===== src/rtl/ysyx_040729_mul_pkg.sv =====
// Shared encodings for the EXE multiply sequencer: op codes, signedness, FSM states.
package ysyx_040729_mul_pkg;

  localparam int unsigned OP_W  = 3;
  localparam int unsigned SGN_W = 2;

  localparam logic [OP_W-1:0] OP_MUL    = 3'd0;
  localparam logic [OP_W-1:0] OP_MULH   = 3'd1;
  localparam logic [OP_W-1:0] OP_MULHSU = 3'd2;
  localparam logic [OP_W-1:0] OP_MULHU  = 3'd3;
  localparam logic [OP_W-1:0] OP_MULW   = 3'd4;

  localparam logic [SGN_W-1:0] SGN_SS = 2'b11;
  localparam logic [SGN_W-1:0] SGN_SU = 2'b10;
  localparam logic [SGN_W-1:0] SGN_UU = 2'b00;

  typedef enum logic [1:0] {
    ST_IDLE,
    ST_ISSUE,
    ST_WAIT,
    ST_RESP
  } mul_state_e;

  // Reserved encodings complete as a plain MUL.
  function automatic logic [OP_W-1:0] op_norm(input logic [OP_W-1:0] op);
    return (op > OP_MULW) ? OP_MUL : op;
  endfunction

  function automatic logic [SGN_W-1:0] op_sgn(input logic [OP_W-1:0] op);
    logic [SGN_W-1:0] sgn;
    case (op)
      OP_MULHSU: sgn = SGN_SU;
      OP_MULHU:  sgn = SGN_UU;
      default:   sgn = SGN_SS;
    endcase
    return sgn;
  endfunction

endpackage


===== src/rtl/ysyx_040729_mul_result_sel.sv =====
// Picks the architectural result from the multiplier's hi/lo halves for a given op.
module ysyx_040729_mul_result_sel
  import ysyx_040729_mul_pkg::*;
#(
  parameter int unsigned XLEN = 64
) (
  input  logic [OP_W-1:0] op,
  input  logic [XLEN-1:0] hi,
  input  logic [XLEN-1:0] lo,
  output logic [XLEN-1:0] data_c
);

  always_comb begin
    data_c = lo;
    case (op)
      OP_MULH, OP_MULHSU, OP_MULHU: data_c = hi;
      OP_MULW:                      data_c = {{(XLEN-32){lo[31]}}, lo[31:0]};
      default:                      data_c = lo;
    endcase
  end

endmodule


===== src/rtl/ysyx_040729_exe_mul_ctrl.sv =====
// EXE-to-Booth-multiplier sequencer with flush handling.
// YSYX_040729_MUL_FUSE_EN adds a one-entry result cache so MUL/MULH* pairs skip the multiplier.
module ysyx_040729_exe_mul_ctrl
  import ysyx_040729_mul_pkg::*;
#(
  parameter int unsigned XLEN = 64
) (
  input  logic             clock,
  input  logic             reset,
  input  logic             req_valid,
  output logic             req_ready,
  input  logic [2:0]       req_op,
  input  logic [XLEN-1:0]  req_src1,
  input  logic [XLEN-1:0]  req_src2,
  output logic             resp_valid,
  input  logic             resp_ready,
  output logic [XLEN-1:0]  resp_data,
  input  logic             flush,
  output logic             mul_valid,
  output logic             mul_flush,
  output logic             mul_w,
  output logic [1:0]       mul_signed,
  output logic [XLEN-1:0]  mul_a,
  output logic [XLEN-1:0]  mul_b,
  input  logic             mul_ready,
  input  logic             mul_out_valid,
  input  logic [XLEN-1:0]  mul_res_hi,
  input  logic [XLEN-1:0]  mul_res_lo
);

  mul_state_e       state_q, state_d;
  logic [OP_W-1:0]  op_q, op_d;
  logic [XLEN-1:0]  a_q, a_d, b_q, b_d;
  logic             w_q, w_d;
  logic [SGN_W-1:0] sgn_q, sgn_d;
  logic [XLEN-1:0]  resp_data_q, resp_data_d;

  logic [OP_W-1:0]  req_op_n;
  logic [OP_W-1:0]  sel_op;
  logic [XLEN-1:0]  sel_hi, sel_lo, sel_data;

`ifdef YSYX_040729_MUL_FUSE_EN
  logic             cache_vld_q, cache_vld_d;
  logic [XLEN-1:0]  cache_hi_q, cache_hi_d, cache_lo_q, cache_lo_d;
  logic [XLEN-1:0]  cache_a_q, cache_a_d, cache_b_q, cache_b_d;
  logic [SGN_W-1:0] cache_sgn_q, cache_sgn_d;
  logic             hit_c;
`endif

  assign req_op_n = op_norm(req_op);

  // In IDLE the selector serves cache hits; otherwise it shapes the live multiplier result.
  always_comb begin
    sel_op = op_q;
    sel_hi = mul_res_hi;
    sel_lo = mul_res_lo;
`ifdef YSYX_040729_MUL_FUSE_EN
    if (state_q == ST_IDLE) begin
      sel_op = req_op_n;
      sel_hi = cache_hi_q;
      sel_lo = cache_lo_q;
    end
`endif
  end

  ysyx_040729_mul_result_sel #(.XLEN(XLEN)) u_result_sel (
    .op     (sel_op),
    .hi     (sel_hi),
    .lo     (sel_lo),
    .data_c (sel_data)
  );

`ifdef YSYX_040729_MUL_FUSE_EN
  // MUL only reuses a fully signed entry; MULH* need an exact signedness match.
  always_comb begin
    hit_c = 1'b0;
    if (cache_vld_q && (req_src1 == cache_a_q) && (req_src2 == cache_b_q)) begin
      if (req_op_n == OP_MUL) begin
        hit_c = (cache_sgn_q == SGN_SS);
      end else if (req_op_n != OP_MULW) begin
        hit_c = (cache_sgn_q == op_sgn(req_op_n));
      end
    end
  end
`endif

  always_comb begin
    state_d     = state_q;
    op_d        = op_q;
    a_d         = a_q;
    b_d         = b_q;
    w_d         = w_q;
    sgn_d       = sgn_q;
    resp_data_d = resp_data_q;
    mul_flush   = 1'b0;
`ifdef YSYX_040729_MUL_FUSE_EN
    cache_vld_d = cache_vld_q;
    cache_hi_d  = cache_hi_q;
    cache_lo_d  = cache_lo_q;
    cache_a_d   = cache_a_q;
    cache_b_d   = cache_b_q;
    cache_sgn_d = cache_sgn_q;
`endif

    case (state_q)
      ST_IDLE: begin
        if (req_valid && !flush) begin
          op_d    = req_op_n;
          a_d     = req_src1;
          b_d     = req_src2;
          w_d     = (req_op_n == OP_MULW);
          sgn_d   = op_sgn(req_op_n);
          state_d = ST_ISSUE;
`ifdef YSYX_040729_MUL_FUSE_EN
          if (hit_c) begin
            resp_data_d = sel_data;
            state_d     = ST_RESP;
          end
`endif
        end
      end
      ST_ISSUE: begin
        if (flush) begin
          mul_flush = 1'b1;
          state_d   = ST_IDLE;
        end else if (mul_ready) begin
          state_d = ST_WAIT;
        end
      end
      ST_WAIT: begin
        if (flush) begin
          mul_flush = 1'b1;
          state_d   = ST_IDLE;
        end else if (mul_out_valid) begin
          resp_data_d = sel_data;
          state_d     = ST_RESP;
`ifdef YSYX_040729_MUL_FUSE_EN
          if (op_q != OP_MULW) begin
            cache_vld_d = 1'b1;
            cache_hi_d  = mul_res_hi;
            cache_lo_d  = mul_res_lo;
            cache_a_d   = a_q;
            cache_b_d   = b_q;
            cache_sgn_d = sgn_q;
          end
`endif
        end
      end
      ST_RESP: begin
        if (flush || resp_ready) begin
          state_d = ST_IDLE;
        end
      end
      default: state_d = ST_IDLE;
    endcase

`ifdef YSYX_040729_MUL_FUSE_EN
    if (flush) begin
      cache_vld_d = 1'b0;
    end
`endif
  end

  always_ff @(posedge clock) begin
    if (reset) begin
      state_q     <= ST_IDLE;
      op_q        <= OP_MUL;
      a_q         <= '0;
      b_q         <= '0;
      w_q         <= 1'b0;
      sgn_q       <= SGN_UU;
      resp_data_q <= '0;
    end else begin
      state_q     <= state_d;
      op_q        <= op_d;
      a_q         <= a_d;
      b_q         <= b_d;
      w_q         <= w_d;
      sgn_q       <= sgn_d;
      resp_data_q <= resp_data_d;
    end
  end

`ifdef YSYX_040729_MUL_FUSE_EN
  always_ff @(posedge clock) begin
    if (reset) begin
      cache_vld_q <= 1'b0;
      cache_hi_q  <= '0;
      cache_lo_q  <= '0;
      cache_a_q   <= '0;
      cache_b_q   <= '0;
      cache_sgn_q <= SGN_UU;
    end else begin
      cache_vld_q <= cache_vld_d;
      cache_hi_q  <= cache_hi_d;
      cache_lo_q  <= cache_lo_d;
      cache_a_q   <= cache_a_d;
      cache_b_q   <= cache_b_d;
      cache_sgn_q <= cache_sgn_d;
    end
  end
`endif

  assign req_ready  = (state_q == ST_IDLE);
  assign resp_valid = (state_q == ST_RESP);
  assign mul_valid  = (state_q == ST_ISSUE);
  assign resp_data  = resp_data_q;
  assign mul_w      = w_q;
  assign mul_signed = sgn_q;
  assign mul_a      = a_q;
  assign mul_b      = b_q;

endmodule


===== config.mk =====
export PLATFORM = ihp-sg13g2
export DESIGN_NAME = ysyx_040729_exe_mul_ctrl
export DESIGN_NICKNAME = d
export VERILOG_FILES = /design/src/rtl/ysyx_040729_mul_pkg.sv /design/src/rtl/ysyx_040729_mul_result_sel.sv /design/src/rtl/ysyx_040729_exe_mul_ctrl.sv
export SDC_FILE = /design/constraint.sdc
export NUM_CORES = 1
export LEC_CHECK = 0
export BUFFER_PORTS_ARGS = -buffer_cell sg13g2_buf_4
export CAP_MARGIN = 15
export CORE_ASPECT_RATIO = 1.2
export CORE_MARGIN = 25
export CORE_UTILIZATION = 54
export DETAILED_ROUTE_END_ITERATION = 10
export GPL_ROUTABILITY_DRIVEN = 0
export HOLD_SLACK_MARGIN = 0.1
export PLACE_DENSITY_LB_ADDON = 0.2
export SYNTH_ARGS = -nofsm -noshare
export SYNTH_HDL_FRONTEND = slang
export SYNTH_SLANG_ARGS = --single-unit

===== constraint.sdc =====
create_clock -name clock -period 2.5 [get_ports clock]
set_clock_uncertainty 0.05 [all_clocks]
set_input_delay 0.5 -clock clock [delete_from_list [all_inputs] [get_ports clock]]
set_output_delay 0.5 -clock clock [all_outputs]
set_load 0.05 [all_outputs]

# Yosys cells after proc, flatten, opt, wreduce, memory -nomap -nowiden

Cells that the tools add are included.

Bits in registers: 200
Bits of input ports: 266
Logic and storage cells: 44

Magnitude comparators: 1
Eq/ne operators: 14
Multiplexer cells: 12
Bitwise logic cells: 1
Reductions and logical operators: 9

Operators by type and width:

| cell                                                 | number |
|---|---|
| case mux 64 bit (2 select lines)                     | 1 |
| equality test 3 x 2 -> 1 bit, second input constant  | 4 |
| 2-to-1 mux 2 bit                                     | 6 |
| case mux 2 bit (4 select lines)                      | 1 |
| equality test 3 bit, second input constant           | 2 |
| equality test 2 bit, second input constant           | 2 |
| != test 2 x 1 -> 1 bit, second input constant        | 2 |
| case mux 2 bit (2 select lines)                      | 1 |
| AND reduction 4 bit                                  | 1 |
| equality test 3 x 1 -> 1 bit, second input constant  | 1 |
| greater-than comparator 3 bit, second input constant | 1 |
| 2-to-1 mux 3 bit                                     | 1 |
| != test 3 x 2 -> 1 bit, second input constant        | 1 |
| != test 3 bit, second input constant                 | 1 |
| AND reduction 3 bit                                  | 1 |
| OR reduction 3 bit                                   | 1 |
| equality test 2 x 1 -> 1 bit, second input constant  | 1 |
| zero test 2 bit                                      | 1 |
| 2-to-1 mux 1 bit                                     | 2 |
| AND reduction 2 bit                                  | 1 |
| OR reduction 2 bit                                   | 1 |
| logical AND 1 bit                                    | 1 |
| zero test 1 bit                                      | 1 |
| logical OR 1 bit                                     | 1 |
| NOT 1 bit                                            | 1 |

# Logic depth before layout (Yosys ltp)

Gate-level depths: netlist of the first run.

Depth after elaboration: 4
Depth in mapped cells: 8
Depth with buffers taken out: 4

# Hierarchy

A second synthesis of the first run with hierarchy kept.

Cell total of the unflattened synthesis: 1115
Area total of the unflattened synthesis: 19169.1 um^2

By module, submodules not included:

| module                     | times used | cells an instance | area an instance (um^2) | sequential area each (um^2) |
|---|---|---|---|---|
| ysyx_040729_exe_mul_ctrl   | 1          | 931               | 16866.7                 | 9748.8 |
| ysyx_040729_mul_result_sel | 1          | 184               | 2302.5                  | 0.0 |

# Worst setup path before layout of the first run

Ideal clock, no wire load.

Path kind: input to output
From: input port flush
To: output port mul_flush
Arrival time: 0.871 ns
Path slack: 1.079 ns
Stages on the path: 2
Cells stage by stage: inv_1 > nor2_1

Word-level cells in the longest chain between the ends: 2

Ends and longest elaborated chain:

| item             | RTL line                                                         | RTL |
|---|---|---|
| from (decl)      | ysyx_040729_exe_mul_ctrl.sv:18                                   | `input logic flush,` |
| 2-to-1 mux 1 bit | ysyx_040729_exe_mul_ctrl.sv:123, ysyx_040729_exe_mul_ctrl.sv:131 |  |
| 2-to-1 mux 1 bit | -                                                                |  |
| to (decl)        | ysyx_040729_exe_mul_ctrl.sv:20                                   | `output logic mul_flush,` |

No other way between the ends.

# Worst setup path after layout of the first run

From: register state_q[1]
To: output port mul_flush

Word-level cells in the longest chain between the ends: 3
Elaborated cells between the ends (all ways): 4
Those cells by class: eq/ne (2); mux (1); reduce/logical (1)

Ends and longest elaborated chain:

| item                                                                | RTL line                        | RTL |
|---|---|---|
| from (decl)                                                         | ysyx_040729_exe_mul_ctrl.sv:31  | `mul_state_e state_q, state_d;` |
| from (signal assigned)                                              | ysyx_040729_exe_mul_ctrl.sv:174 | `state_q <= state_d;` |
| equality test 2 x 1 -> 1 bit or equality test 2 bit (tied branches) | ysyx_040729_exe_mul_ctrl.sv:105 | `case (state_q)` |
| OR reduction 2 bit (no line) *                                      | -                               |  |
| 2-to-1 mux 1 bit *                                                  | -                               |  |

Every way passes the cells marked *; elsewhere a longest branch is shown, timed or not.

==> results of run 1 <==
layout by cell type, fill, tap and decap left out, drive strengths merged, types with 10 or more instances in the layout:
| master | instances |
|---|---|
| buf | 653 |
| nand2 | 262 |
| dfrbpq | 199 |
| tiehi | 199 |
| a21oi | 197 |
| o21ai | 98 |
| and3 | 36 |
| nor3 | 34 |
| mux2 | 32 |
| nand2b | 32 |
| or3 | 32 |
| inv | 10 |
final timing paths:
check	startpoint	endpoint	cells past startpoint
max	state_q[1]	mul_flush	4
min	req_src1[8]	mul_a[8]	3
max reg2reg	state_q[0]	resp_data[29]	8
min reg2reg	mul_b[30]	mul_b[30]	2
critical path, delay by kind of cell, from the launching register on:
family / cells / cell delay [ns]
flops: 1 / 0.19
buf+inv: 2 / 0.33
xor+xnor: 1 / 0.13
simple gates: 1 / 0.10
flip-flops by register name, summed over array words and instances, names as in the netlist:
name and count:
op_q 3, mul_a 64, resp_data 64, mul_b 64
state_q 2, mul_signed 2
logic make-up (layout without fill, tap and decap cells):
group                  after synthesis  count (layout)  synth area share
AO/OA/AOI/OAI                      297             297             0.157
XOR/XNOR                             1               1          0.000759
buffers and inverters              101             663            0.0945
flip-flops                         199             199             0.510
multiplexers                        32              32            0.0304
other                                1             199          0.000380
AND/OR/NAND/NOR                    416             416             0.207
cells in the mapped netlist, types with 2 or more instances:
cell      number  area (um^2)
buf_4         11          160
and3_2         2         25.4
buf_8         34          802
nand2_2       49          533
o21ai_1       98          889
nor2_1         4         29.0
buf_2         13          118
buf_16        11          499
nor3_1         4         36.3
mux2_1        32          581
a21oi_1      140         1270
nor2_2         4         43.5
and3_1        34          432
buf_1         29          210
nand2b_1      32          290
a21oi_2       57          827
or3_1         32          406
nand2_1      213         1550
or2_1          2         18.1
inv_1          2         10.9
nor2b_1        3         27.2
dfrbpq_1     199         9750
nor3_2        30          490
a22oi_1        2         21.7
nand3_1        2         18.1
nand3b_1       2         25.4
metal layers:
metal / GRT usage / wire length (um)
Metal3: 0.201 / 25300
Metal4: 0.00194 / 1350
Metal2: 0.296 / 27100
Metal5: 0.000621 / 81
stage by stage:
stage | utilization | total power, W | cells | hold WS [ns]
after floorplan | - | 0.00508 | 1245 | 0.242
after global placement | 0.761 | 0.00546 | 1751 | 0.239
after detailed placement | 0.761 | 0.00548 | 1751 | 0.243
after CTS | 0.805 | 0.00837 | 1807 | 0.210
after global routing | 0.805 | 0.00858 | 1807 | 0.198
final | 0.805 | 0.00835 | 1807 | 0.235
power groups by stage:
stage / Sequential (W) / Combinational, W / Clock (W)
detailed placement: 0.00453 / 0.000946 / 0
global route: 0.00450 / 0.00102 / 0.00306
finish: 0.00449 / 0.000959 / 0.00290
global placement: 0.00453 / 0.000931 / 0
floorplan: 0.00469 / 0.000382 / 0
CTS: 0.00449 / 0.000952 / 0.00292
area by class of cell:
class                      count  area [um^2]  area share
inverter                       3         18.1    0.000646
multi-input combinational    746         7560       0.269
clock buffer                  49         1500      0.0536
timing repair buffer         604         7760       0.276
clock inverter                 7         38.1     0.00136
tie                          199         1440      0.0515
sequential                   199         9750       0.347
==> impl_metrics.csv, run 1 <==
group,metric,value,unit
synth,synth.cell_area,19100,um^2
timing,finalCritPeriodShare,0.668,
setup_path,path_cells,"buf_1 -> xnor2_1 -> nor2_1 -> buf_4",
power_and_ir_drop,swShare,0.187,
cts,root_buffer,"buf_8",
layout,fill_cells,1381,
layout,post-route-cell-area,28100,um^2
setup_path,cp_slowest_cell,"dfrbpq_1",
drt,antenna_left,0,
timing,worst_slack,0.829,ns
timing,tns,0,ns
floorplan,coreArea,34900,um^2
timing,rsz0062_at_grt,"false",
floorplan,die-area,56800,um^2
global_route,grt_max_degree,17,
power_and_ir_drop,clkPwrFrac,0.347,
floorplan,die_y,256,um
synth,synth_flop_cell,"dfrbpq_1",
synth,syn_inst,1047,
place,dp_hpwl,45200,um
synth,ys_types,32,
layout,drive_above_1_share,0.366,
floorplan,num_rows,54,
layout,insertedDiodeCount,0,
timing,setup-violations-final,0,
status,violations,"fanout limit",
drt,routedWlPerCell,29.8,um
drt,firstDrtPassIters,4,
cts,h-tree-depth,5,
power_and_ir_drop,p_int,0.00679,W
synth,ys_warn_count,1,
drt,routed_wl,53800,um
setup_path,crit_type,"flop to output pin",
status,outcome,"finished, violations left",
global_route,grt_pass1_wl,76700,um
cts,cts_made_buffers,49,
timing,finalHoldViolCount,0,
timing,slew_headroom,0.825,
setup_path,path_max_fanout,8,
synth,ys_seq_elements,199,
cts,postCtsSetupBuffers,0,
cts,clkTransAtPathRegs,0.03,ns
timing,fmax,599,MHz
drt,vias,9684,
cts,cts_resized,0,
power_and_ir_drop,ir_drop,13200,uV
place,pre_cts_slack,0.675,ns
cts,cts.sinks,199,
cts,cts_hold_buf,0,
layout,area_delta_synth_final,46.8,%
synth,ys_seq_area_frac,0.510,
power_and_ir_drop,p_per_area,297,nW/um^2
timing,fin_crit,1.67,ns
timing,tightest_slew,0.440,ns
cts,tritoncts,"built",
power_and_ir_drop,p_leak,679,nW
drt,drc,0,
layout,nNetsFinal,2068,
place,dpl_cell_area,26500,um^2
floorplan,start_util,0.548,
global_route,grtUsageTotal,0.123,
power_and_ir_drop,pwr-share-comb,0.115,
timing,fanout_violations,1,
worst_hold_path,hp-class,"input pin to flop",
power_and_ir_drop,seqPwrFrac,0.538,
floorplan,die_w,222,um
setup_path,max_stage_delay,0.19,ns
timing,finalMaxSlewViolations,0,
place,io_buffer_count,464,
setup_path,worstSetupEndpointType,"output pin",
drt,drt_iter0_markers,632,
cts,clock_path_buffers,3,
setup_path,cp_data_required_time,1.95,ns
setup_path,reg2reg_setup_slack,0.99,ns
floorplan,nWellTaps,0,
global_route,grt_overflow_total,0,
synth,avgSynthCellArea,18.3,um^2
cts,clock_latency,0.37,ns
drt,via_per_inst,5.36,
global_route,grt_pass1_vias,9843,
setup_path,arrival,1.12,ns
power_and_ir_drop,p_sw,0.00156,W
setup_path,cp-start-kind,"flop",
flow_run,cap_violations,0,
global_route,grt_antenna_before_repair,0,
floorplan,num_io_pins,465,
Note: power is estimated with default switching activity, not from simulation.
==> run 2: changes to the inputs <==
--- a/config.mk
+++ b/config.mk
@@ -5,11 +5,12 @@
 export SDC_FILE = /design/constraint.sdc
 export NUM_CORES = 1
 export LEC_CHECK = 0
+export ABC_AREA = 1
 export BUFFER_PORTS_ARGS = -buffer_cell sg13g2_buf_4
 export CAP_MARGIN = 15
 export CORE_ASPECT_RATIO = 1.2
 export CORE_MARGIN = 25
-export CORE_UTILIZATION = 54
+export CORE_UTILIZATION = 44
 export DETAILED_ROUTE_END_ITERATION = 10
 export GPL_ROUTABILITY_DRIVEN = 0
 export HOLD_SLACK_MARGIN = 0.1
==> constraint.sdc (replaced) <==
create_clock -name clock -period 1.45 [get_ports clock]
set_clock_uncertainty 0.05 [all_clocks]
set_input_delay 0.29 -clock clock [delete_from_list [all_inputs] [get_ports clock]]
set_output_delay 0.29 -clock clock [all_outputs]
set_load 0.05 [all_outputs]
==> run 2 against run 1 <==
Against the previous run:
- the flow still finishes with violations (fanout limit)
- die area is 6.5% higher
- cell count rose by 9.9%
- cell area rose by 7.0%
- critical endpoint is now resp_data[7]
==> impl_metrics.csv, run 2 <==
group,metric,value,unit
status,outcome,"finished, violations left",
status,violations,"fanout limit",
timing,finalHoldViolCount,0,
floorplan,nWellTaps,0,
power_and_ir_drop,ir_drop,6370,uV
timing,setup-violations-final,0,
power_and_ir_drop,p_leak,821,nW
synth,yosysTopAreaCellShare,0.578,
cts,cts_made_buffers,49,
cts,clkTransAtPathRegs,0.03,ns
worst_hold_path,whs_endpoint,"mul_b[28]",
timing,finalCritPeriodShare,0.941,
synth,synth_common_cells,"dfrbpq_1 (199), a21oi_1 (197), o21ai_1 (196)",
worst_hold_path,hp-start,"req_src2[28]",
cts,clock_path_buffers,3,
cts,tritoncts,"built",
floorplan,num_io_pins,465,
timing,rsz0062_at_grt,"false",
drt,vias,10900,
drt,routedWlPerCell,31.7,um
drt,antenna_left,0,
floorplan,die-area,60500,um^2
synth,synth_flop_cell,"dfrbpq_1",
drt,via_per_inst,5.50,
setup_path,reg2reg_setup_slack,0.09,ns
floorplan,start_util,0.448,
synth,ys_types,22,
synth,synth_top_cell_by_area,"dfrbpq_1",
layout,fill_cells,1346,
setup_path,path_max_fanout,8,
global_route,grt_antenna_before_repair,0,
cts,root_buffer,"buf_8",
synth,ys_warn_count,1,
worst_hold_path,min_path_cells,3,
setup_path,crit_type,"flop to flop",
layout,drive_above_1_share,0.292,
global_route,grtUsageTotal,0.135,
drt,top_layer,"Metal5",
timing,whs,0.121,ns
cts,postCtsSetupBuffers,0,
drt,drc,0,
layout,insertedDiodeCount,0,
timing,fmax,733,MHz
layout,final_common_cell,"buf_4",
drt,drt_iter0_markers,814,
floorplan,die_y,265,um
synth,ys_seq_elements,199,
synth,ys_seq_area_frac,0.578,
synth,synth.cell_area,16900,um^2
floorplan,die_w,229,um
setup_path,cp-start-kind,"flop",
timing,fanout_violations,1,
synth,synth_most_common_cell,"dfrbpq_1",
place,dp_hpwl,43600,um
setup_path,reg2reg_depth,7,
layout,nNetsFinal,2246,
timing,tightest_slew,0.247,ns
drt,routed_wl,62900,um
setup_path,arrival,1.54,ns
drt,wl_metal2,32200,um
layout,final_cell_mix,"buf_4 (469), tiehi (199), a21oi_1 (197), dfrbpq_1 (197), o21ai_1 (196)",
setup_path,cp_data_required_time,1.63,ns
floorplan,coreArea,37700,um^2
global_route,grt_pass1_vias,11000,
timing,fin_crit,1.36,ns
setup_path,rr_startpoint,"op_q[0]",
cts,clock_latency,0.37,ns
layout,area_delta_synth_final,78.0,%
global_route,grt_max_degree,17,
setup_path,worstSetupEndpointType,"flop",
synth,syn_inst,1010,
drt,wl_metal4,3600,um
timing,finalMaxSlewViolations,0,
cts,h-tree-depth,5,
global_route,grt_pass1_wl,89500,um
floorplan,num_rows,56,
synth,synth_area_leaders,"dfrbpq_1 (58%), a21oi_1 (11%), o21ai_1 (11%)",
worst_hold_path,hp-class,"input pin to flop",
place,io_buffer_count,464,
setup_path,r2r_end,"resp_data[7]",
timing,slew_headroom,0.901,
drt,wl_metal3,27100,um
synth,avgSynthCellArea,16.7,um^2
global_route,grt_overflow_total,0,
drt,firstDrtPassIters,5,
cts,cts.sinks,199,
layout,utilization,0.797,
flow_run,cap_violations,0,
timing,tns,0,ns
power_and_ir_drop,p_per_area,650,nW/um^2
-- run 2: cell types whose count changed in the layout (fill, tap and decap cells not counted), moves of 20 or more --
| cell | delta |
|---|---|
| a21oi_1 | +57 |
| a21oi_2 | -57 |
| and3_1 | -34 |
| buf_1 | -20 |
| dlygate4sd3_1 | +193 |
| inv_1 | +136 |
| mux2_1 | -32 |
| nand2_1 | -170 |
| nand2_2 | -48 |
| nand2b_1 | -32 |
| nor2_1 | +35 |
| nor2b_1 | +66 |
| o21ai_1 | +98 |
| or3_1 | -32 |
-- run 2: repair_timing --
action | CTS | global route
hold endpoints to repair | 162 | 0
endpoints found under the setup margin | 1 | 5
hold buffers | 193 | 0
gates resized for setup | 0 | 4
-- run 2: cells by family after synthesis --
group / count (synthesis) / synth area share
other: 1 / 0.000430
buffers and inverters: 221 / 0.100
AOI/OAI and AO/OA: 394 / 0.212
and+or+nand+nor: 194 / 0.109
xor gates and xnor gates: 1 / 0.000860
DFF: 199 / 0.578
-- run 2: area by class of cell --
class,instances,area [um^2],share of cell area
Sequential cell,199,9750,0.325
Clock inverter,7,38.1,0.00127
Clock buffer,49,1500,0.0501
Multi-Input combinational cell,589,5430,0.181
Tie cell,199,1440,0.0481
Inverter,142,780,0.0260
Timing Repair Buffer,800,11100,0.369
-- run 2: through the flow --
step	std cells	setup WS, ns	area (um^2)	power (W)
after floorplan	1208	0.344	18300	0.0119
after global placement	1734	0.0787	25300	0.0139
after detailed placement	1737	0.00278	25300	0.0139
after CTS	1985	0.0336	30000	0.0193
after global routing	1985	0.0168	30000	0.0201
final	1985	0.0852	30000	0.0195
-- run 2: worst max-delay path by stage --
stage,start,to,slack (ns),cells past startpoint
finish,op_q[0],resp_data[7],0.09,7
global route,op_q[0],resp_data[7],0.02,7
CTS,state_q[1],mul_flush,0.03,3
detailed placement,flush,resp_data[61],0.003,9
global placement,flush,resp_data[13],0.08,8
floorplan,state_q[1],mul_a[0],0.34,8
-- run 2: worst max-delay path, cell delays in order (launching register included) --
cell and delay [ns]:
dfrbpq_1 0.18, nor2_1 0.12, nor2_2 0.10, inv_2 0.11, buf_1 0.18, buf_1 0.20, a21oi_1 0.14, a21oi_1 0.14
-- run 2: layer usage --
layer | vias up | GRT usage
Metal1 | 5232 | -
Metal2 | 5214 | 0.344
Metal3 | 474 | 0.202
Metal4 | 2 | 0.00813
Metal5 | - | 0
-- run 2: report_power, final --
part	internal [W]	switching [W]
Clock	0.00329	0.00176
Sequential	0.00864	0.000385
Combinational	0.00211	0.00335
Total	0.0140	0.00549
